This run uses the IHP SG13G2 PDK with a modified .lib file. The gates' delay, capacitance and power values were changed, so the results differ from those of the original IHP SG13G2. The other PDK files (.lef, .gds, wire RC) are unchanged.

--- config.mk ---
export PLATFORM = ihp-sg13g2
export DESIGN_NAME = mem_port_arbiter
export DESIGN_NICKNAME = d
export VERILOG_FILES = /design/src/rtl/mem_port_arbiter.sv
export SDC_FILE = /design/constraint.sdc
export NUM_CORES = 1
export LEC_CHECK = 0
export BUFFER_PORTS_ARGS = -buffer_cell sg13g2_buf_2
export CORE_MARGIN = 30
export CORE_UTILIZATION = 39
export DETAILED_ROUTE_END_ITERATION = 6
export LIB_FILES = /design/modified/sg13g2_stdcell_typ_1p20V_25C.lib
export PLACE_DENSITY = 0.74
export SLEW_MARGIN = 40
export SYNTH_ARGS = -nofsm -noshare
export SYNTH_HDL_FRONTEND = slang
export SYNTH_SLANG_ARGS = --single-unit
--- constraint.sdc ---
create_clock -name clk -period 0.8 [get_ports clk]
set_input_delay 0.08 -clock clk [delete_from_list [all_inputs] [get_ports clk]]
set_output_delay 0.08 -clock clk [all_outputs]
set_load 0.02 [all_outputs]
--- src/rtl/mem_port_arbiter.sv ---
// Arbiter sharing one memory port between fetch (I) and data (D) requesters.
// Supports locked D read-modify-write sequences with starvation and lock bounds.
module mem_port_arbiter #(
    parameter int ADDR_WIDTH   = 32,
    parameter int DATA_WIDTH   = 32,
    parameter int D_STREAK_MAX = 4,
    parameter int LOCK_TIMEOUT = 64
) (
    input  logic                  clk,
    input  logic                  rst_n,
    input  logic                  i_req,
    input  logic [ADDR_WIDTH-1:0] i_addr,
    output logic                  i_done,
    output logic [DATA_WIDTH-1:0] i_rdata,
    input  logic                  d_req,
    input  logic                  d_wr,
    input  logic                  d_lock,
    input  logic [ADDR_WIDTH-1:0] d_addr,
    input  logic [DATA_WIDTH-1:0] d_wdata,
    output logic                  d_done,
    output logic [DATA_WIDTH-1:0] d_rdata,
    output logic                  mem_req,
    output logic [ADDR_WIDTH-1:0] mem_addr,
    output logic                  mem_wr,
    output logic [DATA_WIDTH-1:0] mem_wdata,
    input  logic [DATA_WIDTH-1:0] mem_rdata,
    input  logic                  mem_ready,
    output logic                  locked,
    output logic                  lock_err
);

    localparam int SW = $clog2(D_STREAK_MAX + 1);
    localparam int TW = $clog2(LOCK_TIMEOUT + 1);
    localparam logic [SW-1:0] STREAK_MAX = SW'(D_STREAK_MAX);
    localparam logic [TW-1:0] TMO_LAST   = TW'(LOCK_TIMEOUT - 1);

    localparam logic [2:0] S_IDLE   = 3'd0;
    localparam logic [2:0] S_I_ACC  = 3'd1;
    localparam logic [2:0] S_D_ACC  = 3'd2;
    localparam logic [2:0] S_RESP   = 3'd3;
    localparam logic [2:0] S_LOCKED = 3'd4;

    logic [2:0]            state_q, state_d;
    logic                  mem_req_q, mem_req_d;
    logic [ADDR_WIDTH-1:0] mem_addr_q, mem_addr_d;
    logic                  mem_wr_q, mem_wr_d;
    logic [DATA_WIDTH-1:0] mem_wdata_q, mem_wdata_d;
    logic                  i_done_q, i_done_d;
    logic [DATA_WIDTH-1:0] i_rdata_q, i_rdata_d;
    logic                  d_done_q, d_done_d;
    logic [DATA_WIDTH-1:0] d_rdata_q, d_rdata_d;
    logic                  locked_q, locked_d;
    logic                  lock_err_q, lock_err_d;
    logic                  lock_q, lock_d;
    logic [SW-1:0]         streak_q, streak_d;
    logic [TW-1:0]         tmo_q, tmo_d;

    logic grant_i;
    logic grant_d;

    // In LOCKED only D may win; in IDLE a saturated streak forces I.
    always_comb begin
        grant_i = 1'b0;
        grant_d = 1'b0;
        if (state_q == S_IDLE) begin
            if (d_req && !(i_req && streak_q == STREAK_MAX)) begin
                grant_d = 1'b1;
            end else if (i_req) begin
                grant_i = 1'b1;
            end
        end else if (state_q == S_LOCKED) begin
            grant_d = d_req;
        end
    end

    always_comb begin
        state_d     = state_q;
        mem_req_d   = mem_req_q;
        mem_addr_d  = mem_addr_q;
        mem_wr_d    = mem_wr_q;
        mem_wdata_d = mem_wdata_q;
        i_done_d    = 1'b0;
        i_rdata_d   = i_rdata_q;
        d_done_d    = 1'b0;
        d_rdata_d   = d_rdata_q;
        locked_d    = locked_q;
        lock_err_d  = lock_err_q;
        lock_d      = lock_q;
        streak_d    = streak_q;
        tmo_d       = tmo_q;

        unique case (state_q)
            S_IDLE: ;
            S_LOCKED: begin
                if (!d_req) begin
                    if (tmo_q == TMO_LAST) begin
                        state_d    = S_IDLE;
                        locked_d   = 1'b0;
                        lock_err_d = 1'b1;
                        tmo_d      = '0;
                    end else begin
                        tmo_d = tmo_q + 1'b1;
                    end
                end
            end
            S_I_ACC: begin
                if (mem_ready) begin
                    i_rdata_d = mem_rdata;
                    i_done_d  = 1'b1;
                    mem_req_d = 1'b0;
                    state_d   = S_RESP;
                end
            end
            S_D_ACC: begin
                if (mem_ready) begin
                    d_rdata_d = mem_wr_q ? '0 : mem_rdata;
                    d_done_d  = 1'b1;
                    mem_req_d = 1'b0;
                    state_d   = S_RESP;
                end
            end
            S_RESP: begin
                state_d  = lock_q ? S_LOCKED : S_IDLE;
                locked_d = lock_q;
            end
            default: state_d = S_IDLE;
        endcase

        if (grant_d) begin
            state_d     = S_D_ACC;
            mem_req_d   = 1'b1;
            mem_addr_d  = d_addr;
            mem_wr_d    = d_wr;
            mem_wdata_d = d_wdata;
            lock_d      = d_lock;
            tmo_d       = '0;
            if (!i_req) begin
                streak_d = '0;
            end else if (streak_q != STREAK_MAX) begin
                streak_d = streak_q + 1'b1;
            end
        end else if (grant_i) begin
            state_d     = S_I_ACC;
            mem_req_d   = 1'b1;
            mem_addr_d  = i_addr;
            mem_wr_d    = 1'b0;
            mem_wdata_d = '0;
            lock_d      = 1'b0;
            streak_d    = '0;
        end
    end

    always_ff @(posedge clk or negedge rst_n) begin
        if (!rst_n) begin
            state_q     <= S_IDLE;
            mem_req_q   <= 1'b0;
            mem_addr_q  <= '0;
            mem_wr_q    <= 1'b0;
            mem_wdata_q <= '0;
            i_done_q    <= 1'b0;
            i_rdata_q   <= '0;
            d_done_q    <= 1'b0;
            d_rdata_q   <= '0;
            locked_q    <= 1'b0;
            lock_err_q  <= 1'b0;
            lock_q      <= 1'b0;
            streak_q    <= '0;
            tmo_q       <= '0;
        end else begin
            state_q     <= state_d;
            mem_req_q   <= mem_req_d;
            mem_addr_q  <= mem_addr_d;
            mem_wr_q    <= mem_wr_d;
            mem_wdata_q <= mem_wdata_d;
            i_done_q    <= i_done_d;
            i_rdata_q   <= i_rdata_d;
            d_done_q    <= d_done_d;
            d_rdata_q   <= d_rdata_d;
            locked_q    <= locked_d;
            lock_err_q  <= lock_err_d;
            lock_q      <= lock_d;
            streak_q    <= streak_d;
            tmo_q       <= tmo_d;
        end
    end

    assign mem_req   = mem_req_q;
    assign mem_addr  = mem_addr_q;
    assign mem_wr    = mem_wr_q;
    assign mem_wdata = mem_wdata_q;
    assign i_done    = i_done_q;
    assign i_rdata   = i_rdata_q;
    assign d_done    = d_done_q;
    assign d_rdata   = d_rdata_q;
    assign locked    = locked_q;
    assign lock_err  = lock_err_q;

endmodule

--- ihp-sg13g2_excerpts/config.mk ---
# Excerpt of ihp-sg13g2/config.mk
# A value set with ?= is a default, which the design's own settings replace.
export DONT_USE_CELLS += \
sg13g2_lgcp_1 \
sg13g2_sighold \
sg13g2_slgcp_1 \
sg13g2_dfrbp_2
export IO_PLACER_V ?= Metal2
export IO_PLACER_H ?= Metal3
export CORE_MARGIN ?= 17.5
export PLACE_DENSITY ?= 0.65
export MIN_ROUTING_LAYER    ?= Metal2
export MAX_ROUTING_LAYER    ?= Metal5
--- ihp-sg13g2_excerpts/tech.lef ---
# Excerpt of ihp-sg13g2/lef/sg13g2_tech.lef
LAYER Metal2
  TYPE ROUTING ;
  DIRECTION VERTICAL ;
  PITCH 0.48 ;
  WIDTH 0.20 ;
END Metal2
LAYER Metal3
  TYPE ROUTING ;
  DIRECTION HORIZONTAL ;
  PITCH 0.42 ;
  WIDTH 0.20 ;
END Metal3
LAYER Metal4
  TYPE ROUTING ;
  DIRECTION VERTICAL ;
  PITCH 0.48 ;
  WIDTH 0.20 ;
END Metal4
LAYER Metal5
  TYPE ROUTING ;
  DIRECTION HORIZONTAL ;
  PITCH 0.42 ;
  WIDTH 0.20 ;
END Metal5
# Excerpt of ihp-sg13g2/lef/sg13g2_stdcell.lef
SITE CoreSite
  CLASS CORE ;
  SIZE 0.48 BY 3.78 ;
END CoreSite
--- ihp-sg13g2_excerpts/setRC.tcl ---
# Excerpt of ihp-sg13g2/setRC.tcl
# kohm/um and pF/um, for estimates until the routed wires are extracted.
set_layer_rc -layer Metal2 -resistance 2.53519E-03 -capacitance 1.69121E-04
set_layer_rc -layer Metal3 -resistance 1.54329E-03 -capacitance 1.82832E-04
set_layer_rc -layer Metal4 -resistance 6.31424E-04 -capacitance 1.66454E-04
set_layer_rc -layer Metal5 -resistance 6.84051E-04 -capacitance 8.57431E-05
set_wire_rc -signal -resistance 2.07259E-03 -capacitance 1.73072E-04
set_wire_rc -clock -resistance 2.48603E-03 -capacitance 1.44812E-04
--- ihp-sg13g2_excerpts/modified/cells.lib ---
/* modified .lib: these are not the original PDK's values */
/* An excerpt, not the whole library; the values are the modified ones that the flow read. It holds,
   for a selection of cell families, the type with the most total area after synthesis (run 1). It
   also covers part of the worst setup path after synthesis (run 1). Some of that path's arcs have
   their delay table, with only the index points near the path's slews and loads. The other tables
   are samples, cut to their first index points. Everything else is left out. */
/* /design/modified/sg13g2_stdcell_typ_1p20V_25C.lib (modified) */
library (sg13g2_stdcell_typ_1p20V_25C) {
  delay_model : table_lookup;
  capacitive_load_unit (1,pf);
  leakage_power_unit : "1pW";
  time_unit : "1ns";
  voltage_unit : "1V";
  input_threshold_pct_fall : 50;
  input_threshold_pct_rise : 50;
  nom_voltage : 1.2;
  output_threshold_pct_fall : 50;
  output_threshold_pct_rise : 50;
  slew_lower_threshold_pct_fall : 20;
  slew_lower_threshold_pct_rise : 20;
  slew_upper_threshold_pct_fall : 80;
  slew_upper_threshold_pct_rise : 80;
  power_lut_template (POWER_7x7ds1) {
    variable_1 : input_transition_time;
    variable_2 : total_output_net_capacitance;
  }
  lu_table_template (TIMING_DELAY_7x7ds1) {
    variable_1 : input_net_transition;
    variable_2 : total_output_net_capacitance;
  }
  power_lut_template (passive_POWER_7x1ds1) {
    variable_1 : input_transition_time;
  }
  cell (sg13g2_a21oi_1) {
    area : 9.072;
    pin (Y) {
      direction : "output";
      function : "!((A1*A2)+B1)";
      timing () {
        related_pin : "A2";
        timing_sense : negative_unate;
        timing_type : combinational;
        cell_rise (TIMING_DELAY_7x7ds1) {
          index_1 ("0.0186, 0.0966");
          index_2 ("0.001, 0.0234, 0.039");
          values ( \
            "0.0351651, 0.119329, 0.177151", \
            "0.0531997, 0.140568, 0.19848" \
          );
        }
      }
    }
    pin (A1) {
      direction : "input";
      capacitance : 0.00250155;
      rise_capacitance : 0.00247831;
      fall_capacitance : 0.00252479;
    }
    pin (A2) {
      direction : "input";
      capacitance : 0.00253108;
      rise_capacitance : 0.00256953;
      fall_capacitance : 0.00249262;
    }
    pin (B1) {
      direction : "input";
      capacitance : 0.00238898;
      rise_capacitance : 0.0024475;
      fall_capacitance : 0.00233047;
    }
  }
  cell (sg13g2_a221oi_1) {
    area : 14.5152;
    cell_leakage_power : 208.37;
    pin (Y) {
      direction : "output";
      function : "!((A1*A2)+(B1*B2)+C1)";
      internal_power () {
        related_pin : "C1";
        rise_power (POWER_7x7ds1) {
          index_1 ("0.0186, 0.0966, 0.174");
          index_2 ("0.001, 0.0234");
          values ( \
            "0.00386995, 0.00419442", \
            "0.00372116, 0.00394626", \
            "0.00386093, 0.0039514" \
          );
        }
      }
    }
    pin (A1) {
      direction : "input";
      capacitance : 0.00246224;
      rise_capacitance : 0.00244124;
      fall_capacitance : 0.00248324;
    }
    pin (A2) {
      direction : "input";
      capacitance : 0.00249205;
      rise_capacitance : 0.00253213;
      fall_capacitance : 0.00245198;
    }
    pin (B1) {
      direction : "input";
      capacitance : 0.00242736;
      rise_capacitance : 0.00242045;
      fall_capacitance : 0.00243427;
    }
    pin (B2) {
      direction : "input";
      capacitance : 0.00250709;
      rise_capacitance : 0.00256076;
      fall_capacitance : 0.00245343;
    }
    pin (C1) {
      direction : "input";
      capacitance : 0.0023704;
      rise_capacitance : 0.0024347;
      fall_capacitance : 0.0023061;
    }
  }
  cell (sg13g2_and2_1) {
    area : 9.072;
    cell_leakage_power : 116.969;
    pin (X) {
      direction : "output";
      function : "(A*B)";
      timing () {
        related_pin : "A";
        timing_sense : positive_unate;
        timing_type : combinational;
        cell_rise (TIMING_DELAY_7x7ds1) {
          index_1 ("0.0186, 0.0966, 0.174");
          index_2 ("0.001, 0.0234");
          values ( \
            "0.0649715, 0.13238", \
            "0.0965175, 0.16488", \
            "0.117219, 0.186391" \
          );
        }
      }
    }
    pin (A) {
      direction : "input";
      capacitance : 0.00282224;
      rise_capacitance : 0.00282425;
      fall_capacitance : 0.00282022;
    }
    pin (B) {
      direction : "input";
      capacitance : 0.00281509;
      rise_capacitance : 0.00287434;
      fall_capacitance : 0.00275584;
    }
  }
  cell (sg13g2_buf_2) {
    area : 9.072;
    pin (X) {
      direction : "output";
      function : "A";
      timing () {
        related_pin : "A";
        timing_sense : positive_unate;
        timing_type : combinational;
        cell_rise (TIMING_DELAY_7x7ds1) {
          index_1 ("0.0186, 0.0966");
          index_2 ("0.001, 0.0468");
          values ( \
            "0.0313982, 0.0706731", \
            "0.0523647, 0.0922449" \
          );
        }
      }
    }
    pin (A) {
      direction : "input";
      capacitance : 0.00285499;
      rise_capacitance : 0.00290267;
      fall_capacitance : 0.00280732;
    }
  }
  cell (sg13g2_buf_8) {
    area : 23.5872;
    cell_leakage_power : 789.667;
    pin (X) {
      direction : "output";
      function : "A";
      timing () {
        related_pin : "A";
        timing_sense : positive_unate;
        timing_type : combinational;
        cell_rise (TIMING_DELAY_7x7ds1) {
          index_1 ("0.0186, 0.0966, 0.174");
          index_2 ("0.001, 0.1872");
          values ( \
            "0.0312874, 0.0720782", \
            "0.05246, 0.0939092", \
            "0.0662346, 0.108783" \
          );
        }
      }
    }
    pin (A) {
      direction : "input";
      capacitance : 0.0093367;
      rise_capacitance : 0.00949265;
      fall_capacitance : 0.00918076;
    }
  }
  cell (sg13g2_dfrbpq_1) {
    area : 48.9888;
    cell_leakage_power : 362.466;
    pin (Q) {
      direction : "output";
      function : "IQ";
      timing () {
        related_pin : "CLK";
        timing_sense : non_unate;
        timing_type : rising_edge;
        cell_fall (TIMING_DELAY_7x7ds1) {
          index_1 ("0.0186, 0.0966");
          index_2 ("0.001, 0.0234");
          values ( \
            "0.109542, 0.148474", \
            "0.136245, 0.175266" \
          );
        }
      }
    }
    pin (CLK) {
      direction : "input";
      capacitance : 0.0034621;
      rise_capacitance : 0.00371169;
      fall_capacitance : 0.00317091;
      internal_power () {
        rise_power (passive_POWER_7x1ds1) {
          index_1 ("0.0186, 0.0966");
          values ( \
            "0.00751182, 0.00724914" \
          );
        }
      }
    }
    pin (D) {
      direction : "input";
      capacitance : 0.00177452;
      rise_capacitance : 0.00176191;
      fall_capacitance : 0.00178715;
    }
    pin (RESET_B) {
      direction : "input";
      capacitance : 0.00635832;
      rise_capacitance : 0.00637074;
      fall_capacitance : 0.00634798;
    }
    ff (IQ,IQN) {
      clear : "RESET_B'";
      clocked_on : "CLK";
      next_state : "D";
    }
  }
  cell (sg13g2_inv_1) {
    area : 5.4432;
    cell_leakage_power : 64.2633;
    pin (Y) {
      direction : "output";
      function : "!(A)";
      timing () {
        related_pin : "A";
        timing_sense : negative_unate;
        timing_type : combinational;
        cell_rise (TIMING_DELAY_7x7ds1) {
          index_1 ("0.0186, 0.0966, 0.174");
          index_2 ("0.001, 0.0234");
          values ( \
            "0.0187139, 0.0772562", \
            "0.0362484, 0.115915", \
            "0.045008, 0.146537" \
          );
        }
      }
    }
    pin (A) {
      direction : "input";
      capacitance : 0.00341227;
      rise_capacitance : 0.00347385;
      fall_capacitance : 0.00335069;
    }
  }
  cell (sg13g2_mux2_1) {
    area : 18.144;
    cell_leakage_power : 219.242;
    pin (X) {
      direction : "output";
      function : "(!S*A0)+(S*A1)";
      timing () {
        related_pin : "A0";
        timing_sense : positive_unate;
        timing_type : combinational;
        cell_rise (TIMING_DELAY_7x7ds1) {
          index_1 ("0.0186, 0.0966, 0.174");
          index_2 ("0.001, 0.0234, 0.039");
          values ( \
            "0.0575442, 0.108982, 0.141314", \
            "0.0834113, 0.135091, 0.167494", \
            "0.101014, 0.153344, 0.185851" \
          );
        }
      }
      internal_power () {
        related_pin : "S";
        rise_power (POWER_7x7ds1) {
          index_1 ("0.0186, 0.0966");
          index_2 ("0.001, 0.0234, 0.039");
          values ( \
            "0.00980291, 0.010214, 0.0102437", \
            "0.00970426, 0.0100945, 0.0101575" \
          );
        }
      }
    }
    pin (A0) {
      direction : "input";
      capacitance : 0.00266933;
      rise_capacitance : 0.00271009;
      fall_capacitance : 0.00262856;
    }
    pin (A1) {
      direction : "input";
      capacitance : 0.00276923;
      rise_capacitance : 0.00280982;
      fall_capacitance : 0.00272863;
    }
    pin (S) {
      direction : "input";
      capacitance : 0.0048483;
      rise_capacitance : 0.00489273;
      fall_capacitance : 0.00480387;
    }
  }
  cell (sg13g2_nand2b_1) {
    area : 9.072;
    cell_leakage_power : 133.763;
    pin (Y) {
      direction : "output";
      function : "!(!A_N*B)";
      timing () {
        related_pin : "A_N";
        timing_sense : positive_unate;
        timing_type : combinational;
        cell_rise (TIMING_DELAY_7x7ds1) {
          index_1 ("0.0186, 0.0966, 0.174");
          index_2 ("0.001, 0.0234");
          values ( \
            "0.0489645, 0.110509", \
            "0.0803146, 0.142396", \
            "0.100086, 0.162736" \
          );
        }
      }
    }
    pin (A_N) {
      direction : "input";
      capacitance : 0.00284757;
      rise_capacitance : 0.00288557;
      fall_capacitance : 0.00280957;
    }
    pin (B) {
      direction : "input";
      capacitance : 0.00384222;
      rise_capacitance : 0.00399251;
      fall_capacitance : 0.00369194;
    }
  }
  cell (sg13g2_nor2_1) {
    area : 7.2576;
    cell_leakage_power : 88.7281;
    pin (Y) {
      direction : "output";
      function : "!(A+B)";
      timing () {
        related_pin : "A";
        timing_sense : negative_unate;
        timing_type : combinational;
        cell_rise (TIMING_DELAY_7x7ds1) {
          index_1 ("0.0186, 0.0966");
          index_2 ("0.001, 0.0234, 0.039");
          values ( \
            "0.0260077, 0.107209, 0.162872", \
            "0.0406786, 0.126505, 0.182355" \
          );
        }
      }
    }
    pin (A) {
      direction : "input";
      capacitance : 0.0026758;
      rise_capacitance : 0.00265072;
      fall_capacitance : 0.00270088;
    }
    pin (B) {
      direction : "input";
      capacitance : 0.00256877;
      rise_capacitance : 0.00263364;
      fall_capacitance : 0.0025039;
    }
  }
  cell (sg13g2_o21ai_1) {
    area : 9.072;
    cell_leakage_power : 92.4472;
    pin (Y) {
      direction : "output";
      function : "!((A1+A2)*B1)";
      timing () {
        related_pin : "A1";
        timing_sense : negative_unate;
        timing_type : combinational;
        cell_rise (TIMING_DELAY_7x7ds1) {
          index_1 ("0.0186, 0.0966");
          index_2 ("0.001, 0.0234, 0.039");
          values ( \
            "0.0601573, 0.201264, 0.297886", \
            "0.0858135, 0.230429, 0.327305" \
          );
        }
      }
    }
    pin (A1) {
      direction : "input";
      capacitance : 0.0030344;
      rise_capacitance : 0.00311776;
      fall_capacitance : 0.00295103;
    }
    pin (A2) {
      direction : "input";
      capacitance : 0.00300654;
      rise_capacitance : 0.00317479;
      fall_capacitance : 0.00283829;
    }
    pin (B1) {
      direction : "input";
      capacitance : 0.00288867;
      rise_capacitance : 0.00296966;
      fall_capacitance : 0.00280768;
    }
  }
  cell (sg13g2_or2_1) {
    area : 9.072;
    cell_leakage_power : 173.491;
    pin (X) {
      direction : "output";
      function : "(A+B)";
    }
    pin (A) {
      direction : "input";
      capacitance : 0.00281437;
      rise_capacitance : 0.0028036;
      fall_capacitance : 0.00282514;
    }
    pin (B) {
      direction : "input";
      capacitance : 0.00261872;
      rise_capacitance : 0.00267781;
      fall_capacitance : 0.00255961;
    }
  }
  cell (sg13g2_or2_2) {
    area : 10.8864;
    pin (X) {
      direction : "output";
      function : "(A+B)";
      timing () {
        related_pin : "A";
        timing_sense : positive_unate;
        timing_type : combinational;
        cell_fall (TIMING_DELAY_7x7ds1) {
          index_1 ("0.0186, 0.0966");
          index_2 ("0.001, 0.0468");
          values ( \
            "0.104895, 0.173146", \
            "0.131566, 0.200271" \
          );
        }
      }
      timing () {
        related_pin : "B";
        timing_sense : positive_unate;
        timing_type : combinational;
        cell_fall (TIMING_DELAY_7x7ds1) {
          index_1 ("0.0186, 0.0966");
          index_2 ("0.001, 0.0468");
          values ( \
            "0.0993775, 0.167721", \
            "0.129246, 0.197803" \
          );
        }
      }
    }
    pin (A) {
      direction : "input";
      capacitance : 0.00279994;
      rise_capacitance : 0.00278658;
      fall_capacitance : 0.00281331;
    }
    pin (B) {
      direction : "input";
      capacitance : 0.00260334;
      rise_capacitance : 0.00266307;
      fall_capacitance : 0.00254359;
    }
  }
}
The following results are with the modified .lib, not the original.
### Use of the excerpt's cells after synthesis (run 1)

Cells by type
* dfrbpq_1: number 148, area of all instances 7250.3 um2
* mux2_1: number 32, area of all instances 580.6 um2
* a221oi_1: number 37, area of all instances 537.1 um2
* inv_1: number 79, area of all instances 430.0 um2
* o21ai_1: number 46, area of all instances 417.3 um2
* and2_1: number 38, area of all instances 344.7 um2
* buf_8: number 14, area of all instances 330.2 um2
* nand2b_1: number 33, area of all instances 299.4 um2
* nor2_1: number 39, area of all instances 283.0 um2
* buf_2: number 13, area of all instances 117.9 um2
* a21oi_1: number 7, area of all instances 63.5 um2
* or2_1: number 3, area of all instances 27.2 um2
* or2_2: number 2, area of all instances 21.8 um2
* other types (20): number 139, area of all instances 1456.8 um2
* total: number 630, area of all instances 12160.0 um2

### Slew, load and delay along the worst setup path after synthesis (run 1)

No wires, ideal clock.

* path kind: flip-flop to flip-flop
* clock arrival at the launching flip-flop: 0.0000 ns

Arcs
* dfrbpq_1: pins CLK->Q, transitions rise->fall, input slew 0.0000 ns, fanout 6, load 0.0180 pF, arc delay 0.1326 ns
* or2_2: pins B->X, transitions fall->fall, input slew 0.0448 ns, fanout 4, load 0.0134 pF, arc delay 0.1279 ns
* or2_2: pins A->X, transitions fall->fall, input slew 0.0424 ns, fanout 1, load 0.0039 pF, arc delay 0.1173 ns
* buf_4: pins A->X, transitions fall->fall, input slew 0.0302 ns, fanout 8, load 0.0206 pF, arc delay 0.0457 ns
* a21oi_1: pins A2->Y, transitions fall->rise, input slew 0.0174 ns, fanout 1, load 0.0029 pF, arc delay 0.0420 ns
* buf_2: pins A->X, transitions rise->rise, input slew 0.0345 ns, fanout 5, load 0.0333 pF, arc delay 0.0635 ns
* buf_8: pins A->X, transitions rise->rise, input slew 0.0438 ns, fanout 10, load 0.0242 pF, arc delay 0.0432 ns
* a221oi_1: pins B1->Y, transitions rise->fall, input slew 0.0149 ns, fanout 1, load 0.0018 pF, arc delay 0.0304 ns

* arrival: 0.6027 ns
* required time: 0.7121 ns
* slack: 0.1094 ns

The following results are with the modified .lib, not the original.
==> results.sh, run 1 <==
export IMPL_p_per_area_nw_per_um2=1700
export IMPL_path_cells="or2_1, a21oi_1, buf_2, buf_1, nor2_1, a221oi_1"
export IMPL_grt_setup_unrepaired="no"
export IMPL_skew_ns=0.00405
export IMPL_cp_max_fo=8
export IMPL_chipHeight_um=237
export IMPL_routed_wl_mm=36.9
export IMPL_grt_pass1_wl_mm=52.6
export IMPL_clkTransAtPathRegs_ns=0.01
export IMPL_cts_tree="built"
export IMPL_power_total_w=0.0308
export IMPL_end_kind="flip-flop"
export IMPL_yosysTopAreaCellShare=0.596
export IMPL_required_ns=0.89
export IMPL_reg2reg_depth=6
export IMPL_cts_buffers=49
export IMPL_status="complete, but fails checks"
export IMPL_drc=0
export IMPL_die_area_um2=56000
export IMPL_final_hold_violation_count=0
export IMPL_tightest_slew_ns=0.157
export IMPL_finalCriticalPeriod_ns=0.747
export IMPL_yosysSeqAreaShare=0.596
export IMPL_grtUsageTotal=0.0854
export IMPL_antenna_found_initial=0
export IMPL_holdPathStages=3
export IMPL_power_leakage_nw=839
export IMPL_reg2reg_slack_ns=0.05
export IMPL_syn_inst=630
export IMPL_vias_per_cell=5.72
export IMPL_worstSetupPathType="reg -> reg"
export IMPL_final_period_utilization=0.934
export IMPL_start_util=0.397
export IMPL_synth_cell_type_count=33
export IMPL_first_iter_violations=393
export IMPL_final_nets=1251
export IMPL_clockRootBuffer="buf_8"
export IMPL_critPathMaxStageDelay_ns=0.16
export IMPL_core_um2=30600
export IMPL_fin_ws_ns=0.0532
export IMPL_die_w_um=237
export IMPL_taps=0
export IMPL_clock_sinks=148
export IMPL_syn_num_nets=765
export IMPL_yosysWarnings=1
export IMPL_cts_setup_buffers=0
export IMPL_final_setup_tns_ns=0
export IMPL_ys_seq_elements=148
export IMPL_dp_hpwl_mm=25.9
export IMPL_slowest_stage="dfrbpq_1"
export IMPL_avgSynthCellArea_um2=19.3
export IMPL_num_io_pins=269
export IMPL_hold_path_startpoint="mem_rdata[25]"
export IMPL_setup_viol=0
export IMPL_hp_class="in -> reg"
export IMPL_postPlaceCellArea_um2=14800
export IMPL_violations="fanout limit"
export IMPL_synth_ff_type="dfrbpq_1"
export IMPL_whs_endpoint="d_rdata[25]"
export IMPL_clk_latency_ns=0.20
export IMPL_ctsLongestPathBuffers=3
export IMPL_gp_congestion=0.607
export IMPL_post_place_ws_ns=0.0464
export IMPL_antenna_left=0
export IMPL_n_antenna_cell=0
export IMPL_area_growth_pct=49.4
export IMPL_drive_above_1_share=0.320
export IMPL_crit_path_start_kind="flip-flop"
export IMPL_timing_rr_start="state_q[0]"
export IMPL_arrival_ns=0.84
export IMPL_drv_slew=0
export IMPL_critical_path_buf_inv_count=2
export IMPL_vdd_drop_max_v=0.0172
export IMPL_netlist_area_um2=12200
export IMPL_io_buffers=268
export IMPL_yosysTopAreaCell="dfrbpq_1"
export IMPL_wire_per_inst_um=32.8
export IMPL_first_pass_iters=5
export IMPL_layout_common_cells="buf_2 (291), dfrbpq_1 (147), dlygate4sd3_1 (110)"
export IMPL_cap_viol_max_count=0
export IMPL_row_count=46
export IMPL_synth_area_leaders="dfrbpq_1 (60%), mux2_1 (4.8%), a221oi_1 (4.4%)"
export IMPL_relSlewSlack=0.937
export IMPL_layout_commonest_cell="buf_2"
export IMPL_design_area_um2=18200
export IMPL_cts_htree_levels=5
export IMPL_r2r_end="mem_addr[9]"
export IMPL_stdcell_count=1126
export IMPL_cp_top_family="buffers and inverters"
export IMPL_fmax_mhz=1340
export IMPL_drv_fanout=1
export IMPL_via_count=6441
export IMPL_place_inst=955
export IMPL_grt_pass1_vias=6776
export IMPL_grt_start_max_net_pins=17
export IMPL_overflow=0
synthesized netlist by cell type, types with 4 or more instances:
| cell type | n |
|---|---|
| dfrbpq_1 | 148 |
| inv_1 | 79 |
| o21ai_1 | 46 |
| nand2_1 | 40 |
| nor2_1 | 39 |
| and2_1 | 38 |
| a221oi_1 | 37 |
| a21o_1 | 35 |
| nand2b_1 | 33 |
| mux2_1 | 32 |
| buf_8 | 14 |
| buf_2 | 13 |
| buf_1 | 12 |
| nand4_1 | 8 |
| a21oi_1 | 7 |
| nand3_1 | 6 |
| buf_4 | 5 |
| nand3b_1 | 5 |
| a22oi_1 | 4 |
| nor2b_1 | 4 |
| nor3_1 | 4 |
worst reg2reg max path, stage delays in order, from the launching register on:
cell,delay [ns]
dfrbpq_1,0.16
or2_1,0.12
a21oi_1,0.07
buf_2,0.07
buf_1,0.10
nor2_1,0.04
a221oi_1,0.08
worst max path at each step:
stage	cells after the start	start	end	slack, ns
floorplan	7	streak_q[1]	mem_addr[10]	0.11
global placement	7	streak_q[0]	mem_addr[9]	0.08
detailed placement	6	state_q[1]	d_rdata[12]	0.05
CTS	6	state_q[1]	d_rdata[12]	0.05
global route	6	state_q[0]	mem_addr[9]	0.006
finish	6	state_q[0]	mem_addr[9]	0.05
metrics by stage:
stage,utilization,hold slack (ns)
after floorplan,-,0.149
after global placement,0.483,0.193
after detailed placement,0.483,0.195
after CTS,0.592,0.00000755
after global routing,0.593,-0.0000420
final,0.593,0.0196
kinds of logic after synthesis:
group | Yosys count | synth area share
AND/OR/NAND/NOR | 197 | 0.143
flip-flops | 148 | 0.596
AO/OA/AOI/OAI | 129 | 0.124
buffers and inverters | 124 | 0.0891
multiplexers | 32 | 0.0477
report_power, final:
group          switching (W)  internal [W]
combinational        0.00589       0.00474
sequential           0.00129        0.0100
clock                0.00287       0.00601
cell type report:
class                      instances  area [um2]
multi-input combinational        358        3830
clock inverter                    12        65.3
sequential                       148        7250
inverter                          79         430
timing repair buffer             480        5090
fill                            1496       12500
clock buffer                      49        1500
registers in the layout, indices dropped and copies added (netlist names), 3 cells and up:
| name | count |
|---|---|
| mem_wdata | 32 |
| mem_addr | 32 |
| streak_q | 3 |
| d_rdata | 32 |
| state_q | 3 |
| i_rdata | 32 |
| tmo_q | 7 |
metal layers:
layer / track usage / wire length [um] / up-vias
Metal3: 0.140 / 17200 / 211
Metal5: 0 / 51 / -
Metal1: - / - / 3205
Metal2: 0.201 / 18100 / 3021
Metal4: 0.00762 / 1570 / 4
what timing repair did:
action                                 CTS  global route
hold buffers                           108             2
setup endpoints to repair                0             3
endpoints found under the hold margin   79             2
gates resized for setup                  0             2
(Power assumes the default switching activity.)
==> run 2: changes to the inputs <==
CTS_BUF_LIST = sg13g2_buf_8   (was unset)
GPL_ROUTABILITY_DRIVEN = 0   (was unset)
HOLD_SLACK_MARGIN = 0.1   (was unset)
The following results are with the modified .lib, not the original.
==> run 2 against run 1 <==
Compared with the run above:
- the run still ends with fanout limit unresolved
- power shrank 4.9%
- cell count rose by 2.0%
- wire length grew 2.6%
- register-to-register slack worse by 0.02 ns
- clock skew hardly changed
- die area is the same
- core utilization barely moved
- critical endpoint is now mem_addr[6]
- hold slack better by 0.12 ns
- largest power group unchanged
- non-clock buffer count rose by 22
- final area hardly changed
- maximum frequency is 2.5% lower
- worst setup slack got worse by 0.019 ns
==> results.sh, run 2 (same netlist as run 1, synthesis figures left out) <==
export IMPL_relSlewSlack=0.937
export IMPL_cts_setup_buffers=0
export IMPL_path_common_cell="or2_2"
export IMPL_worstSetupPathType="reg -> reg"
export IMPL_layout_commonest_cell="buf_2"
export IMPL_die_w_um=237
export IMPL_clkTransAtPathRegs_ns=0.02
export IMPL_reg2reg_slack_ns=0.03
export IMPL_power_total_w=0.0293
export IMPL_drv_slew=0
export IMPL_num_io_pins=269
export IMPL_drive_above_1_share=0.313
export IMPL_antenna_found_initial=0
export IMPL_final_period_utilization=0.957
export IMPL_clockRootBuffer="buf_8"
export IMPL_routed_wl_mm=37.9
export IMPL_violations="fanout limit"
export IMPL_n_antenna_cell=0
export IMPL_final_nets=1273
export IMPL_cap_viol_max_count=0
export IMPL_grt_start_max_net_pins=17
export IMPL_p_per_area_nw_per_um2=1610
export IMPL_first_pass_iters=5
export IMPL_cp_max_fo=8
export IMPL_antenna_left=0
export IMPL_area_growth_pct=49.5
export IMPL_path_cells="or2_2, or2_2, a21oi_1, buf_2, buf_8, buf_1, a221oi_1"
export IMPL_vdd_drop_max_v=0.0205
export IMPL_grt_pass1_wl_mm=54.1
export IMPL_fin_ws_ns=0.0342
export IMPL_clk_latency_ns=0.16
export IMPL_tightest_slew_ns=0.157
export IMPL_cp_top_family="simple AND/OR/NAND/NOR gates"
export IMPL_power_leakage_nw=834
export IMPL_clock_sinks=148
export IMPL_setup_viol=0
export IMPL_fmax_mhz=1310
export IMPL_skew_ns=0.00362
export IMPL_slowest_stage="or2_2"
export IMPL_start_util=0.397
export IMPL_die_area_um2=56000
export IMPL_vias_per_cell=5.73
export IMPL_taps=0
export IMPL_hp_class="in -> reg"
export IMPL_cts_tree="built"
export IMPL_overflow=0
export IMPL_core_um2=30600
export IMPL_final_hold_violation_count=0
export IMPL_ctsLongestPathBuffers=3
export IMPL_finalCriticalPeriod_ns=0.766
export IMPL_required_ns=0.87
export IMPL_whs_ns=0.138
export IMPL_grt_pass1_vias=6912
export IMPL_arrival_ns=0.83
export IMPL_critical_path_buf_inv_count=3
export IMPL_wire_per_inst_um=33.0
export IMPL_layout_common_cells="buf_2 (290), dfrbpq_1 (147), dlygate4sd3_1 (132)"
export IMPL_final_setup_tns_ns=0
export IMPL_chipHeight_um=237
export IMPL_grtUsageTotal=0.0878
export IMPL_via_count=6583
export IMPL_end_kind="flip-flop"
export IMPL_cts_htree_levels=5
export IMPL_dp_hpwl_mm=25.9
export IMPL_drv_fanout=1
export IMPL_first_iter_violations=421
export IMPL_drc=0
export IMPL_status="complete, but fails checks"
export IMPL_grt_setup_unrepaired="no"
export IMPL_io_buffers=268
export IMPL_cts_buffers=49
export IMPL_row_count=46
export IMPL_post_place_ws_ns=0.0464
export IMPL_critPathMaxStageDelay_ns=0.13
export IMPL_crit_path_start_kind="flip-flop"
[run 2: cell count changes in the layout (fill, tap and decap cells not counted), sizes merged]
cell / change
dlygate4sd3: +22
[run 2: what timing repair did]
action,CTS,global route
hold buffers,132,0
endpoints found under the setup margin,0,1
hold endpoints to repair,133,0
gates resized for setup,0,1
[run 2: layout make-up]
cell class	instances	area, um2
fillers	1505	12500
inverters	79	430
clock buffers	49	1160
clock inverters	12	65.3
flip-flops and latches	148	7250
multi-input cells	358	3830
repair buffers	502	5450
[run 2: metal layers]
layer	up-vias	wire [um]	track usage
Metal3	203	17400	0.141
Metal4	2	1480	0.00613
Metal1	3252	-	-
Metal2	3126	19000	0.212
Metal5	-	8	0
[run 2: worst paths after layout]
check | start | endpoint | cells after the start
worst max-delay path | streak_q[0] | mem_addr[6] | 7
worst min-delay path | i_req | streak_q[2] | 4
worst max register to register | streak_q[0] | mem_addr[6] | 7
worst min register to register | mem_addr[26] | mem_addr[26] | 2
max in group asynchronous | rst_n | i_rdata[9] | 5
min in group asynchronous | rst_n | d_rdata[27] | 3
[run 2: power breakdown]
| part | total [W] | internal, W | switching, W |
|---|---|---|---|
| combinational | 0.0108 | 0.00479 | 0.00598 |
| sequential | 0.0113 | 0.0100 | 0.00132 |
| clock | 0.00720 | 0.00459 | 0.00261 |
[run 2: worst reg2reg max path, stage by stage, from the launching register on]
cell	delay, ns
dfrbpq_1	0.12
or2_2	0.13
or2_2	0.12
a21oi_1	0.05
buf_2	0.06
buf_8	0.04
buf_1	0.09
a221oi_1	0.07
[run 2: per-stage QoR]
step                area, um2   util  std cells
floorplan               12200      -        630
global placement        14800  0.483        955
detailed placement      14800  0.483        955
CTS                     18200  0.593       1148
global route            18200  0.593       1148
finish                  18200  0.593       1148
==> run 3: changes to the inputs <==
RECOVER_POWER = 50   (was unset)
The following results are with the modified .lib, not the original.
==> run 3 against run 2 <==
Compared with the run above:
- the run still ends with fanout limit unresolved
- sequential cell count stayed put
- via count is 0.36% lower
- power is 2.4% lower
- critical path depth stayed put
- count of clock-buffer cells in the layout stayed put
- clock skew hardly changed
- die area stayed put
- critical path type unchanged
- highest routed layer unchanged
==> results.sh, run 3 (same netlist as run 1, synthesis figures left out) <==
export IMPL_area_growth_pct=47.2
export IMPL_wire_per_inst_um=32.9
export IMPL_n_antenna_cell=0
export IMPL_metal2_length_mm=18.9
export IMPL_arrival_ns=0.83
export IMPL_num_io_pins=269
export IMPL_hold_path_startpoint="i_req"
export IMPL_final_nets=1273
export IMPL_crit_path_start_kind="flip-flop"
export IMPL_final_hold_violation_count=0
export IMPL_final_seq_area_um2=7250
export IMPL_row_count=46
export IMPL_multi_input_area_um2=3830
export IMPL_p_per_area_nw_per_um2=1600
export IMPL_grt_pass1_vias=6912
export IMPL_grtUsageTotal=0.0878
export IMPL_setup_viol=0
export IMPL_critical_path_buf_inv_count=3
export IMPL_chipHeight_um=237
export IMPL_grt_start_max_net_pins=17
export IMPL_finalCriticalPeriod_ns=0.762
export IMPL_cts_htree_levels=5
export IMPL_path_cells="or2_2, or2_2, a21oi_1, buf_2, buf_8, buf_1, a221oi_1"
export IMPL_vdd_drop_max_v=0.0256
export IMPL_clock_sinks=148
export IMPL_start_util=0.397
export IMPL_hp_class="in -> reg"
export IMPL_status="complete, but fails checks"
export IMPL_required_ns=0.87
export IMPL_fmax_mhz=1310
export IMPL_wl_metal4_mm=1.62
export IMPL_ctsLongestPathBuffers=3
export IMPL_skew_ns=0.00323
export IMPL_slowest_stage="or2_2"
export IMPL_final_period_utilization=0.953
export IMPL_end_kind="flip-flop"
export IMPL_reg2reg_slack_ns=0.04
export IMPL_vias_per_cell=5.71
export IMPL_cp_top_family="simple AND/OR/NAND/NOR gates"
export IMPL_cp_max_fo=8
export IMPL_drc=0
export IMPL_final_setup_tns_ns=0
export IMPL_antenna_found_initial=0
export IMPL_grt_setup_unrepaired="no"
export IMPL_power_leakage_nw=826
export IMPL_drive_above_1_share=0.192
export IMPL_wl_metal3_mm=17.3
export IMPL_critPathMaxStageDelay_ns=0.13
export IMPL_fillers=1601
export IMPL_relSlewSlack=0.937
export IMPL_violations="fanout limit"
export IMPL_clk_latency_ns=0.16
export IMPL_routed_wl_mm=37.8
export IMPL_layout_common_cells="buf_1 (212), buf_2 (153), dfrbpq_1 (147)"
export IMPL_cap_viol_max_count=0
export IMPL_drv_fanout=1
export IMPL_taps=0
export IMPL_die_w_um=237
export IMPL_antenna_left=0
export IMPL_power_total_w=0.0286
export IMPL_via_count=6559
export IMPL_clockRootBuffer="buf_8"
export IMPL_cts_buffers=49
export IMPL_grt_pass1_wl_mm=54.1
export IMPL_timing_rr_start="streak_q[0]"
export IMPL_clkTransAtPathRegs_ns=0.02
export IMPL_die_area_um2=56000
export IMPL_core_um2=30600
export IMPL_startpoint="streak_q[0]"
export IMPL_dp_hpwl_mm=25.9
export IMPL_first_pass_iters=5
export IMPL_io_buffers=268
export IMPL_overflow=0
export IMPL_drv_slew=0
export IMPL_cts_tree="built"
export IMPL_layout_commonest_cell="buf_1"
export IMPL_worstSetupPathType="reg -> reg"
export IMPL_tightest_slew_ns=0.157
export IMPL_path_common_cell="or2_2"
export IMPL_first_iter_violations=395
[run 3: through the flow]
step                      setup slack [ns]   util  instance area (um2)  instances  hold WS (ns)
after floorplan                      0.109      -                12200        630         0.149
after global placement              0.0793  0.483                14800        955         0.193
after detailed placement            0.0464  0.483                14800        955         0.195
after CTS                           0.0387  0.593                18200       1148         0.125
after global routing               0.00320  0.584                17900       1148         0.131
final                               0.0379  0.584                17900       1148         0.138
[run 3: final cells by class]
type / count / share of cell area
Sequential cell: 148 / 0.405
Multi-Input combinational cell: 358 / 0.214
Clock buffer: 49 / 0.0646
Timing Repair Buffer: 502 / 0.289
Inverter: 79 / 0.0240
Clock inverter: 12 / 0.00365
[run 3: final timing paths]
kind	cells after the start	end
hold / removal	4	streak_q[2]
max in group asynchronous	5	mem_req
min in group asynchronous	3	d_rdata[5]
hold reg to reg	2	mem_addr[19]
setup / recovery	7	mem_addr[6]
setup reg to reg	7	mem_addr[6]
[run 3: metal layers]
| metal | track usage | vias to the layer above | part of all wire |
|---|---|---|---|
| Metal4 | 0.00613 | 2 | 0.043 |
| Metal2 | 0.212 | 3094 | 0.50 |
| Metal5 | 0 | - | 0.000053 |
| Metal1 | - | 3248 | - |
| Metal3 | 0.141 | 215 | 0.46 |
[run 3: what timing repair did]
action	4_1_cts	5_1_grt
setup buffers	0	0
gates resized for setup	0	1
endpoints found under the hold margin	133	0
endpoints found under the setup margin	0	1
hold buffers	132	0
[run 3: worst register-to-register path, stage by stage (launching register included)]
cell and delay, ns:
dfrbpq_1 0.12, or2_2 0.13, or2_2 0.12, a21oi_1 0.05, buf_2 0.06, buf_8 0.04
buf_1 0.09, a221oi_1 0.07
[run 3: power by group]
group	switching, W	internal [W]	total (W)
Clock	0.00260	0.00459	0.00719
Combinational	0.00596	0.00417	0.0101
Sequential	0.00128	0.0100	0.0113
Total	0.00984	0.0188	0.0286
